[config.mk]
export PLATFORM = ihp-sg13g2
export DESIGN_NAME = screen_sequencer
export DESIGN_NICKNAME = d
export VERILOG_FILES = /design/src/rtl/screen_sequencer_pkg.sv /design/src/rtl/screen_sequencer_key_debounce.sv /design/src/rtl/screen_sequencer.sv
export SDC_FILE = /design/constraint.sdc
export NUM_CORES = 1
export LEC_CHECK = 0
export BUFFER_PORTS_ARGS = -buffer_cell sg13g2_buf_2
export CORE_AREA = 18 18 96 99
export CTS_CLUSTER_DIAMETER = 200
export CTS_CLUSTER_SIZE = 4
export DETAILED_ROUTE_END_ITERATION = 7
export DIE_AREA = 0 0 114 117
export PLACE_DENSITY = 0.69
export SKIP_LAST_GASP = 1
export SYNTH_ARGS = -nofsm -noshare
export SYNTH_HDL_FRONTEND = slang
export SYNTH_SLANG_ARGS = --single-unit
[constraint.sdc]
create_clock -name clk_i -period 1.7 [get_ports clk_i]
set_clock_uncertainty 0.15 [all_clocks]
set_input_delay 0.34 -clock clk_i [delete_from_list [all_inputs] [get_ports clk_i]]
set_output_delay 0.34 -clock clk_i [all_outputs]
set_load 0.005 [all_outputs]
[src/rtl/screen_sequencer_pkg.sv]
// Shared definitions for the screen/mode controller: state encoding and raster defaults.
// The SCREEN_PAUSE_EN build adds S_PAUSE behaviour; the encoding is identical in both builds.
package screen_pkg;

    typedef enum logic [2:0] {
        S_MENU   = 3'd0,
        S_LAUNCH = 3'd1,
        S_PLAY   = 3'd2,
        S_OVER   = 3'd3,
        S_PAUSE  = 3'd4
    } screen_state_t;

    localparam int unsigned H_VISIBLE_DEF = 640;
    localparam int unsigned V_VISIBLE_DEF = 480;

    // Any state other than MENU shows the game layer.
    function automatic logic game_layer_visible(input screen_state_t s);
        return s != S_MENU;
    endfunction

endpackage

[src/rtl/screen_sequencer_key_debounce.sv]
// Frame-rate key debouncer: emits one press strobe after DEBOUNCE_FRAMES consecutive
// high samples; the key must be released before another press can be produced.
module key_debounce
    import screen_pkg::*;
#(
    parameter int unsigned DEBOUNCE_FRAMES = 2
) (
    input  logic clk_i,
    input  logic reset_i,
    input  logic sample_i,
    input  logic key_i,
    output logic press_o
);

    localparam int unsigned CW = $clog2(DEBOUNCE_FRAMES + 1);
    localparam logic [CW-1:0] TARGET = CW'(DEBOUNCE_FRAMES);

    logic [CW-1:0] cnt_q, cnt_d;

    // Counter saturates at TARGET, so a held key strobes exactly once.
    always_comb begin
        cnt_d   = cnt_q;
        press_o = 1'b0;
        if (sample_i) begin
            if (key_i) begin
                if (cnt_q != TARGET) begin
                    cnt_d   = cnt_q + 1'b1;
                    press_o = (cnt_d == TARGET);
                end
            end else begin
                cnt_d = '0;
            end
        end
    end

    always_ff @(posedge clk_i) begin
        if (reset_i) begin
            cnt_q <= '0;
        end else begin
            cnt_q <= cnt_d;
        end
    end

endmodule

[src/rtl/screen_sequencer.sv]
// Screen/mode controller: frame tick, start-key debounce and MENU/LAUNCH/PLAY/OVER FSM.
// Define SCREEN_PAUSE_EN to enable the PAUSE state (press toggles PLAY <-> PAUSE).
module screen_sequencer
    import screen_pkg::*;
#(
    parameter int unsigned H_VISIBLE        = H_VISIBLE_DEF,
    parameter int unsigned V_VISIBLE        = V_VISIBLE_DEF,
    parameter int unsigned BLINK_FRAMES     = 30,
    parameter int unsigned DEBOUNCE_FRAMES  = 2,
    parameter int unsigned OVER_HOLD_FRAMES = 180
) (
    input  logic       clk_i,
    input  logic       reset_i,
    input  logic [9:0] hpos_i,
    input  logic [9:0] vpos_i,
    input  logic       start_key_i,
    input  logic       player_dead_i,
    output logic       frame_tick_o,
    output logic [2:0] state_o,
    output logic       menu_en_o,
    output logic       game_en_o,
    output logic       game_run_o,
    output logic       game_reset_o,
    output logic       blink_o
);

    if (H_VISIBLE == 0 || H_VISIBLE > 1024 || V_VISIBLE >= 1024 ||
        BLINK_FRAMES == 0 || DEBOUNCE_FRAMES == 0 || OVER_HOLD_FRAMES == 0) begin : g_bad_cfg
        $error("screen_sequencer: invalid parameter set");
    end

    localparam logic [9:0] TICK_LINE = 10'(V_VISIBLE);
    localparam int unsigned HW = $clog2(OVER_HOLD_FRAMES + 1);
    localparam logic [HW-1:0] HOLD_LOAD = HW'(OVER_HOLD_FRAMES - 1);
    localparam int unsigned BW = $clog2(BLINK_FRAMES + 1);
    localparam logic [BW-1:0] BLINK_LAST = BW'(BLINK_FRAMES - 1);

    screen_state_t state_q, state_d;
    logic          match_q, tick_q;
    logic          raw_match;
    logic          dead_q, dead_d, dead_seen;
    logic [HW-1:0] hold_q, hold_d;
    logic [BW-1:0] blink_cnt_q, blink_cnt_d;
    logic          blink_q, blink_d;
    logic          menu_en_q, game_en_q, game_run_q, game_reset_q;
    logic          press;

    key_debounce #(
        .DEBOUNCE_FRAMES(DEBOUNCE_FRAMES)
    ) u_key_debounce (
        .clk_i   (clk_i),
        .reset_i (reset_i),
        .sample_i(tick_q),
        .key_i   (start_key_i),
        .press_o (press)
    );

    assign raw_match = (vpos_i == TICK_LINE) && (hpos_i == '0);
    // A death on the tick cycle itself counts for that tick rather than being dropped.
    assign dead_seen = dead_q | player_dead_i;

    always_comb begin
        state_d = state_q;
        hold_d  = hold_q;
        dead_d  = dead_seen;
        if (tick_q) begin
            dead_d = 1'b0;
            case (state_q)
                S_MENU: begin
                    if (press) state_d = S_LAUNCH;
                end
                S_LAUNCH: state_d = S_PLAY;
                S_PLAY: begin
                    if (dead_seen) begin
                        state_d = S_OVER;
                        hold_d  = HOLD_LOAD;
                    end
`ifdef SCREEN_PAUSE_EN
                    else if (press) begin
                        state_d = S_PAUSE;
                    end
`endif
                end
`ifdef SCREEN_PAUSE_EN
                S_PAUSE: begin
                    if (press) state_d = S_PLAY;
                end
`endif
                S_OVER: begin
                    if (hold_q == '0) state_d = S_MENU;
                    else              hold_d  = hold_q - 1'b1;
                end
                default: state_d = S_MENU;
            endcase
        end
    end

    // Blink phase runs only while MENU persists; any entry or exit restarts it visible.
    always_comb begin
        blink_d     = 1'b1;
        blink_cnt_d = '0;
        if (state_q == S_MENU && state_d == S_MENU) begin
            blink_d     = blink_q;
            blink_cnt_d = blink_cnt_q;
            if (tick_q) begin
                if (blink_cnt_q == BLINK_LAST) begin
                    blink_d     = ~blink_q;
                    blink_cnt_d = '0;
                end else begin
                    blink_cnt_d = blink_cnt_q + 1'b1;
                end
            end
        end
    end

    always_ff @(posedge clk_i) begin
        if (reset_i) begin
            match_q      <= 1'b0;
            tick_q       <= 1'b0;
            dead_q       <= 1'b0;
            state_q      <= S_MENU;
            hold_q       <= '0;
            blink_cnt_q  <= '0;
            blink_q      <= 1'b1;
            menu_en_q    <= 1'b1;
            game_en_q    <= 1'b0;
            game_run_q   <= 1'b0;
            game_reset_q <= 1'b0;
        end else begin
            match_q      <= raw_match;
            tick_q       <= raw_match & ~match_q;
            dead_q       <= dead_d;
            state_q      <= state_d;
            hold_q       <= hold_d;
            blink_cnt_q  <= blink_cnt_d;
            blink_q      <= blink_d;
            menu_en_q    <= (state_d == S_MENU);
            game_en_q    <= game_layer_visible(state_d);
            game_run_q   <= (state_d == S_PLAY);
            game_reset_q <= (state_d == S_LAUNCH);
        end
    end

    assign frame_tick_o = tick_q;
    assign state_o      = state_q;
    assign menu_en_o    = menu_en_q;
    assign game_en_o    = game_en_q;
    assign game_run_o   = game_run_q;
    assign game_reset_o = game_reset_q;
    assign blink_o      = blink_q;

endmodule

==> results_dict.tcl, run 1 <==
set metrics [dict create \
    die_h_um 117 \
    path_delay_family "compound AO/OA/AOI/OAI gates" \
    setup-tns-final_ns 0 \
    gp_congestion 0.565 \
    path_buf_inv 0 \
    cap_violations 0 \
    ant_nets 0 \
    insertion_delay_ns 0.20 \
    yosys_register_bits 26 \
    cts_num_sinks 26 \
    setup_viol 0 \
    hold_path_class "reg -> reg" \
    final_nets 259 \
    die_area_sq_um 13300 \
    rows 21 \
    final-max-slew-violation-count 0 \
    drive_gt1_share_pct 18.3 \
    netSwitchingPower_uw 154 \
    ctsHoldBuffers 0 \
    pwr-share-clk_pct 22.1 \
    p_comb_share_pct 3.5 \
    p_int_uw 951 \
    remaining_drc_errors 0 \
    grt_pass1_vias 1348 \
    die_x_um 114 \
    timing.fmax_ghz 0.716 \
    dr.first_iter.drc_count 63 \
    switching_share_pct 13.9 \
    cts_root_buf "buf_4" \
    cts_setup_buffers 0 \
    postLayoutCellArea_sq_um 3180 \
    cts_made_buffers 5 \
    start_util_pct 43.0 \
    seq_area_frac_synth_pct 48.0 \
    sequentialPowerShare_pct 74.5 \
    rsz0062_at_grt "false" \
    cts.reportedPaths.clkPinSlew_ns 0.05 \
    gr-usage-all-layers_pct 5.29 \
    io_pins 33 \
    synth_ff_type "dfrbpq_1" \
    syn_to_final_growth_pct 19.8 \
    hpwl_mm 3.78 \
    tritoncts "done" \
    synth_area_sq_um 2650 \
    core_area_sq_um 6170 \
    taps 0 \
    pre_cts_slack_ns 0.261 \
    period_needed_ns 1.40 \
    drv_fanout 0 \
    cellPowerDensity_nw_per_um2 347 \
    yosysUniqueCellTypes 31 \
    port-buffer-count 32 \
    antenna_cells 0 \
    yosysWarnings 1 \
    worst_slew_pin_slew_ns 0.332 \
    post_cts_resized 0 \
    first_pass_iters 4 \
    cp_max_fo 7 \
    slew_headroom_pct 86.8 \
    clockBufferDepth 2 \
    num_vias 1313 \
    vias_per_cell 5.59 \
    status "complete, no violations" \
    hold_violations 0 \
    cp_slowest_cell "a22oi_1" \
    post_dp_cell_area_sq_um 3100 \
    power.leakage_uw 0.194 \
    avgSynthCellArea_sq_um 15.6 \
    fin_hold_ws_ns 0.0866 \
    most-common-layout-cells "buf_2 (32), dfrbpq_1 (26), tiehi (26)" \
    setup_slack_ns 0.303 \
    worst_ep_arrival_time_ns 1.33 \
    critPathCaptureType "flop" \
    critPathMaxStageDelay_ns 0.29 \
    period_share_pct 82.2 \
    grt_pass1_wl_mm 7.87 \
    wl_per_cell_um 20.2 \
    start_kind "flop" \
    path_cells "nor4_2, nand2_1, a22oi_1, o21ai_1, nand2b_1" \
    overflow 0 \
    grt_max_degree 9 \
    cp.required_ns 1.63 \
    final_util_pct 51.5 \
    htreeDepth 2 \
    netlist_instances 170 \
    grt_antenna_before_repair 0 \
    routed_wl_mm 4.75 \
    final_common_cell "buf_2" \
    ir_worst_vdd_mv 2.11 \
    worstSetupPathType "reg -> reg" \
]
[per-stage QoR]
step / instances / power [uW]
global route: 235 / 1140
finish: 235 / 1100
CTS: 235 / 1110
detailed placement: 228 / 872
global placement: 228 / 871
floorplan: 195 / 851
[path summary, 6_finish.rpt]
path / startpoint / endpoint / slack, ns / cells after the start
worst max-delay path: hold_q[0] / blink_o / 0.30 / 5
worst min-delay path: match_q / frame_tick_o / 0.09 / 1
worst max register to register: hold_q[0] / blink_o / 0.30 / 5
worst min register to register: match_q / frame_tick_o / 0.09 / 1
[state kept, by name, indices dropped and copies added, names as in the netlist]
signal	flops
hold_q	8
blink_cnt_q	5
state_o	3
u_key_debounce.cnt_q	2
blink_o	1
dead_q	1
frame_tick_o	1
game_en_o	1
game_reset_o	1
game_run_o	1
match_q	1
menu_en_o	1
[final cells by class]
type | count | area [sq um]
clock buffers | 5 | 72.6
clock inverters | 2 | 10.9
fillers | 388 | 2990
inverters | 11 | 59.9
multi-input cells | 125 | 1230
flip-flops and latches | 26 | 1270
tie cells | 26 | 189
repair buffers | 40 | 348
[power by group through the flow]
| stage | combinational [uW] | clock, uW | sequential [uW] |
|---|---|---|---|
| floorplan | 16.9 | 0 | 834 |
| global placement | 36.5 | 0 | 834 |
| detailed placement | 37.5 | 0 | 834 |
| CTS | 37.6 | 253 | 822 |
| global route | 43.5 | 278 | 821 |
| finish | 38.2 | 244 | 823 |
[cell families (layout without fill, tap and decap cells)]
group / after synthesis / after routing / share of synthesized area [%]
buffers and inverters: 18 / 58 / 5.54
AOI/OAI and AO/OA: 41 / 41 / 15.2
and+or+nand+nor: 82 / 82 / 29.8
xor gates and xnor gates: 1 / 1 / 0.547
DFF: 26 / 26 / 48.0
muxes: 1 / 1 / 0.684
other: 1 / 26 / 0.273
[cells in the mapped netlist, types with 2 or more instances]
| master | count | area (sq um) |
|---|---|---|
| nor3_1 | 17 | 154 |
| a22oi_1 | 2 | 21.7 |
| buf_1 | 3 | 21.8 |
| nand4_1 | 3 | 32.7 |
| dfrbpq_1 | 26 | 1270 |
| nor2_1 | 13 | 94.3 |
| buf_8 | 2 | 47.2 |
| buf_2 | 2 | 18.1 |
| a221oi_1 | 3 | 43.5 |
| or2_1 | 3 | 27.2 |
| nor4_2 | 2 | 43.5 |
| o21ai_1 | 14 | 127 |
| or4_1 | 3 | 43.5 |
| and2_1 | 3 | 27.2 |
| inv_1 | 11 | 59.9 |
| a21o_1 | 3 | 38.1 |
| nand3b_1 | 6 | 76.2 |
| nor4_1 | 6 | 65.3 |
| nand2_1 | 14 | 102 |
| a21oi_1 | 19 | 172 |
| nand3_1 | 3 | 27.2 |
| nand2b_1 | 3 | 27.2 |
[layer usage]
metal | track usage (%) | share of wire (%) | wire [um]
Metal5 | 0 | 0 | 0
Metal4 | 0 | 1.8 | 85
Metal3 | 9.31 | 49 | 2330
Metal2 | 12.1 | 49 | 2340
(Power assumes the default switching activity.)
==> inputs of run 2 (changes only) <==
PLACE_DENSITY = 0.72   (was 0.69)
clock period = 1.2 ns   (was 1.7 ns; I/O delays follow)
==> run 2 against run 1 <==
Register-to-register slack worse by 0.29 ns. Hold slack worse by 0.018 ns. Maximum frequency up 18%. Clock power up 40%. Non-clock buffer count up 32. Critical endpoint is now menu_en_o.
==> results_dict.tcl, run 2 (same netlist as run 1, synthesis figures left out) <==
set metrics [dict create \
    status "complete, no violations" \
    clockBufferDepth 2 \
    regMostFlops "hold_q" \
    setup-tns-final_ns 0 \
    cp.required_ns 1.13 \
    antenna_cells 0 \
    start_kind "flop" \
    power_uw 1570 \
    rsz0062_at_grt "true" \
    gp_congestion 0.563 \
    path_cells "or4_1, buf_1, nor4_2, a221oi_1, inv_1, a21o_1" \
    cellPowerDensity_nw_per_um2 442 \
    final_common_cell "buf_2" \
    largest_reg_flops 8 \
    grt_pass1_vias 1416 \
    setup_viol 0 \
    first_pass_iters 4 \
    overflow 0 \
    cts_made_buffers 5 \
    drv_fanout 0 \
    worst_ep_arrival_time_ns 1.12 \
    period_needed_ns 1.19 \
    gr-usage-all-layers_pct 5.50 \
    start_util_pct 43.0 \
    worstSetupPathType "reg -> reg" \
    rows 21 \
    ctsHoldBuffers 0 \
    critPathMaxStageDelay_ns 0.22 \
    cts.reportedPaths.clkPinSlew_ns 0.05 \
    final_nets 291 \
    period_share_pct 98.9 \
    ir_worst_vdd_mv 3.52 \
    setup_slack_ns 0.0130 \
    drive_gt1_share_pct 27.7 \
    timing.fmax_ghz 0.842 \
    postLayoutCellArea_sq_um 3540 \
    remaining_drc_errors 0 \
    core_area_sq_um 6170 \
    critPathCaptureType "flop" \
    die_h_um 117 \
    hold_violations 0 \
    reg2reg_depth 6 \
    vias_per_cell 5.45 \
    grt_max_degree 9 \
    cap_violations 0 \
    post_dp_cell_area_sq_um 3290 \
    final-max-slew-violation-count 0 \
    insertion_delay_ns 0.20 \
    routed_wl_mm 5.21 \
    cts_num_sinks 26 \
    wl_per_cell_um 19.5 \
    power.leakage_uw 0.177 \
    pre_cts_slack_ns -0.00787 \
    cp_slowest_cell "or4_1" \
    die_x_um 114 \
    hold_path_class "in -> reg" \
    htreeDepth 2 \
    grt_antenna_before_repair 0 \
    fillers 361 \
    dr.first_iter.drc_count 47 \
    most-common-layout-cells "buf_2 (39), buf_1 (31), tiehi (26)" \
    slew_headroom_pct 92.1 \
    final_util_pct 57.4 \
    port-buffer-count 32 \
    tritoncts "done" \
    syn_to_final_growth_pct 33.4 \
    die_area_sq_um 13300 \
    cp_max_fo 4 \
    grt_pass1_wl_mm 8.23 \
    holdPathStages 3 \
    worst_slew_pin_slew_ns 0.198 \
    hpwl_mm 4.07 \
    cts_root_buf "buf_4" \
    io_pins 33 \
    ant_nets 0 \
    num_vias 1455 \
    taps 0 \
]
[run 2: worst max-delay path, delay by kind of cell, from the launching register on]
| family | cells | cell delay, ns |
|---|---|---|
| AND/OR/NAND/NOR | 2 | 0.37 |
| AO/OA/AOI/OAI | 2 | 0.21 |
| flip-flops | 1 | 0.20 |
| buffers and inverters | 2 | 0.14 |
[run 2: per-layer routing]
layer / routed length (um) / GRT usage, % / up-vias
Metal4: 84 / 0 / 0
Metal2: 2670 / 12.9 / 644
Metal5: 0 / 0 / -
Metal1: - / - / 796
Metal3: 2450 / 9.36 / 15
[run 2: path summary, 6_finish.rpt]
path | endpoint | start | slack (ns)
worst min-delay path | match_q | vpos_i[7] | 0.07
worst min register to register | frame_tick_o | match_q | 0.09
worst max register to register | menu_en_o | hold_q[1] | 0.01
worst max-delay path | menu_en_o | hold_q[1] | 0.01
[run 2: report_power, final]
| part | switching (uW) | total (uW) | internal [uW] |
|---|---|---|---|
| Combinational | 30.2 | 57.3 | 27.1 |
| Sequential | 3.14 | 1170 | 1160 |
| Clock | 183 | 342 | 159 |
[run 2: final cells by class]
type | count | area (sq um) | area share [%]
Clock buffer | 5 | 72.6 | 2.05
Clock inverter | 2 | 10.9 | 0.307
Inverter | 11 | 59.9 | 1.69
Multi-Input combinational cell | 125 | 1300 | 36.8
Sequential cell | 26 | 1290 | 36.4
Tie cell | 26 | 189 | 5.33
Timing Repair Buffer | 72 | 617 | 17.4
[run 2: per-stage QoR]
stage | hold WS, ns | cells
after floorplan | 0.0644 | 195
after global placement | 0.0722 | 253
after detailed placement | 0.0774 | 253
after CTS | 0.0681 | 260
after global routing | 0.0622 | 267
final | 0.0683 | 267
[run 2: repair_timing]
item,CTS,global route
pin swaps,0,17
setup endpoints to repair,3,21
setup buffers,0,7
gates resized for setup,3,25
==> inputs of run 3 (changes only) <==
BUFFER_PORTS_ARGS = not set   (was -buffer_cell sg13g2_buf_2)
CORE_AREA = 18 18 93 103   (was 18 18 96 99)
DIE_AREA = 0 0 111 121   (was 0 0 114 117)
DONT_BUFFER_PORTS = 1   (was not set)
PLACE_DENSITY = 0.64   (was 0.72)
==> run 3 against run 2 <==
First-iteration DRC count grew 68%. Register-to-register slack is essentially flat. Combinational power shrank 30%. Non-clock buffer count shrank 27. Count of clock-buffer cells in the layout is the same. Maximum frequency shrank 0.93%. Design area shrank 6.6%. Via count shrank 1.8%. Routed wire length grew 5.5%. Hold slack lost 0.047 ns. Critical path type unchanged. Largest cell class unchanged. Highest routed layer is now Metal5.
==> results_dict.tcl, run 3 (same netlist as run 1, synthesis figures left out) <==
set metrics [dict create \
    cap_violations 0 \
    cts_root_buf "buf_4" \
    syn_to_final_growth_pct 24.6 \
    grt_pass1_vias 1333 \
    insertion_delay_ns 0.20 \
    hold_path_class "in -> reg" \
    port-buffer-count 0 \
    cts_made_buffers 5 \
    gp_congestion 0.637 \
    power_uw 1550 \
    worst_ep_arrival_time_ns 1.13 \
    timing.fmax_ghz 0.835 \
    p_comb_share_pct 2.6 \
    start_kind "flop" \
    core_area_sq_um 6190 \
    remaining_drc_errors 0 \
    ant_nets 0 \
    worstSetupPathType "reg -> reg" \
    period_needed_ns 1.20 \
    post_dp_cell_area_sq_um 2950 \
    largest_reg_flops 8 \
    drv_fanout 0 \
    final_common_cell "buf_1" \
    period_share_pct 99.9 \
    cp.required_ns 1.13 \
    cp_max_fo 3 \
    regMostFlops "hold_q" \
    clockBufferDepth 2 \
    io_pins 33 \
    die_h_um 121 \
    rows 22 \
    sequentialPowerShare_pct 75.2 \
    status "complete, no violations" \
    grt_pass1_wl_mm 8.44 \
    final-max-slew-violation-count 0 \
    taps 0 \
    tritoncts "done" \
    critPathCaptureType "flop" \
    start_util_pct 42.9 \
    num_vias 1429 \
    htreeDepth 2 \
    antenna_cells 0 \
    cts.reportedPaths.clkPinSlew_ns 0.05 \
    netSwitchingPower_uw 214 \
    worst_slew_pin_slew_ns 0.238 \
    cellPowerDensity_nw_per_um2 469 \
    routed_wl_mm 5.49 \
    slew_headroom_pct 90.5 \
    hold_violations 0 \
    first_pass_iters 4 \
    rsz0062_at_grt "true" \
    grt_antenna_before_repair 0 \
    p_int_uw 1340 \
    vias_per_cell 5.95 \
    dr.first_iter.drc_count 79 \
    wl_per_cell_um 22.9 \
    ir_worst_vdd_mv 2.23 \
    cts_num_sinks 26 \
    switching_share_pct 13.8 \
    drive_gt1_share_pct 17.1 \
    power.leakage_uw 0.194 \
    die_x_um 111 \
    grt_max_degree 16 \
    overflow 0 \
    most-common-layout-cells "buf_1 (33), tiehi (26), dfrbpq_1 (18)" \
    postLayoutCellArea_sq_um 3310 \
    setup_viol 0 \
    hpwl_mm 3.99 \
    die_area_sq_um 13400 \
    setup-tns-final_ns 0 \
    final_nets 264 \
    gr-usage-all-layers_pct 5.77 \
    pwr-share-clk_pct 22.3 \
]
==> run 3: changes by cell type in the layout (fill, tap and decap cells not counted), moves of 2 or more <==
cell | previous run | this run
nand2_2 | 1 | 3
dlygate4sd3_1 | 0 | 4
buf_2 | 39 | 6
buf_1 | 31 | 33
nand2_1 | 14 | 12
==> run 3: per-stage QoR <==
step	setup WS (ns)	cells	hold WS (ns)	util, %
2_1_floorplan	0.0269	195	0.0644	-
3_5_place_dp	-0.0246	214	0.0703	47.6
4_1_cts	-0.00620	229	0.0147	50.9
6_report	0.00176	240	0.0213	53.5
3_3_place_gp	-0.0210	214	0.0689	47.6
5_1_grt	-0.0924	240	0.0105	53.5
==> run 3: final timing paths <==
check / start / to / slack (ns) / depth (start not counted)
worst max-delay path: hold_q[3] / menu_en_o / 0.002 / 5
worst min-delay path: reset_i / hold_q[6] / 0.02 / 3
worst max register to register: hold_q[3] / menu_en_o / 0.002 / 5
worst min register to register: match_q / frame_tick_o / 0.08 / 1
==> run 3: final cells by class <==
class / count / area [sq um]
multi-input cells: 125 / 1300
fillers: 353 / 2880
tie cells: 26 / 189
clock buffers: 5 / 72.6
clock inverters: 2 / 10.9
flip-flops and latches: 26 / 1290
inverters: 11 / 59.9
repair buffers: 45 / 388
==> run 3: routing by layer <==
| metal | vias to the layer above | track usage, % | wire length (um) |
|---|---|---|---|
| Metal1 | 741 | - | - |
| Metal2 | 641 | 15.9 | 2960 |
| Metal3 | 44 | 8.28 | 2300 |
| Metal4 | 3 | 0 | 205 |
| Metal5 | - | 0 | 23 |
==> run 3: power by group through the flow <==
stage	clock [uW]	sequential, uW	combinational [uW]
after floorplan	0	1180	24.0
after global placement	0	1180	22.3
after detailed placement	0	1180	22.7
after CTS	361	1160	35.3
after global routing	394	1160	44.8
final	346	1170	39.9
==> run 3: what timing repair did <==
action,4_1_cts,5_1_grt
setup endpoints to repair,8,19
resized for setup,3,22
pin swaps,5,14
hold buffers,4,0
setup buffers,4,9
hold endpoints to repair,16,0
==> run 3: worst max-delay path: stages (launching register included) <==
cell and delay (ns):
dfrbpq_1 0.21, or4_1 0.27, nor4_2 0.17, a221oi_1 0.12, inv_1 0.07, a21o_1 0.10
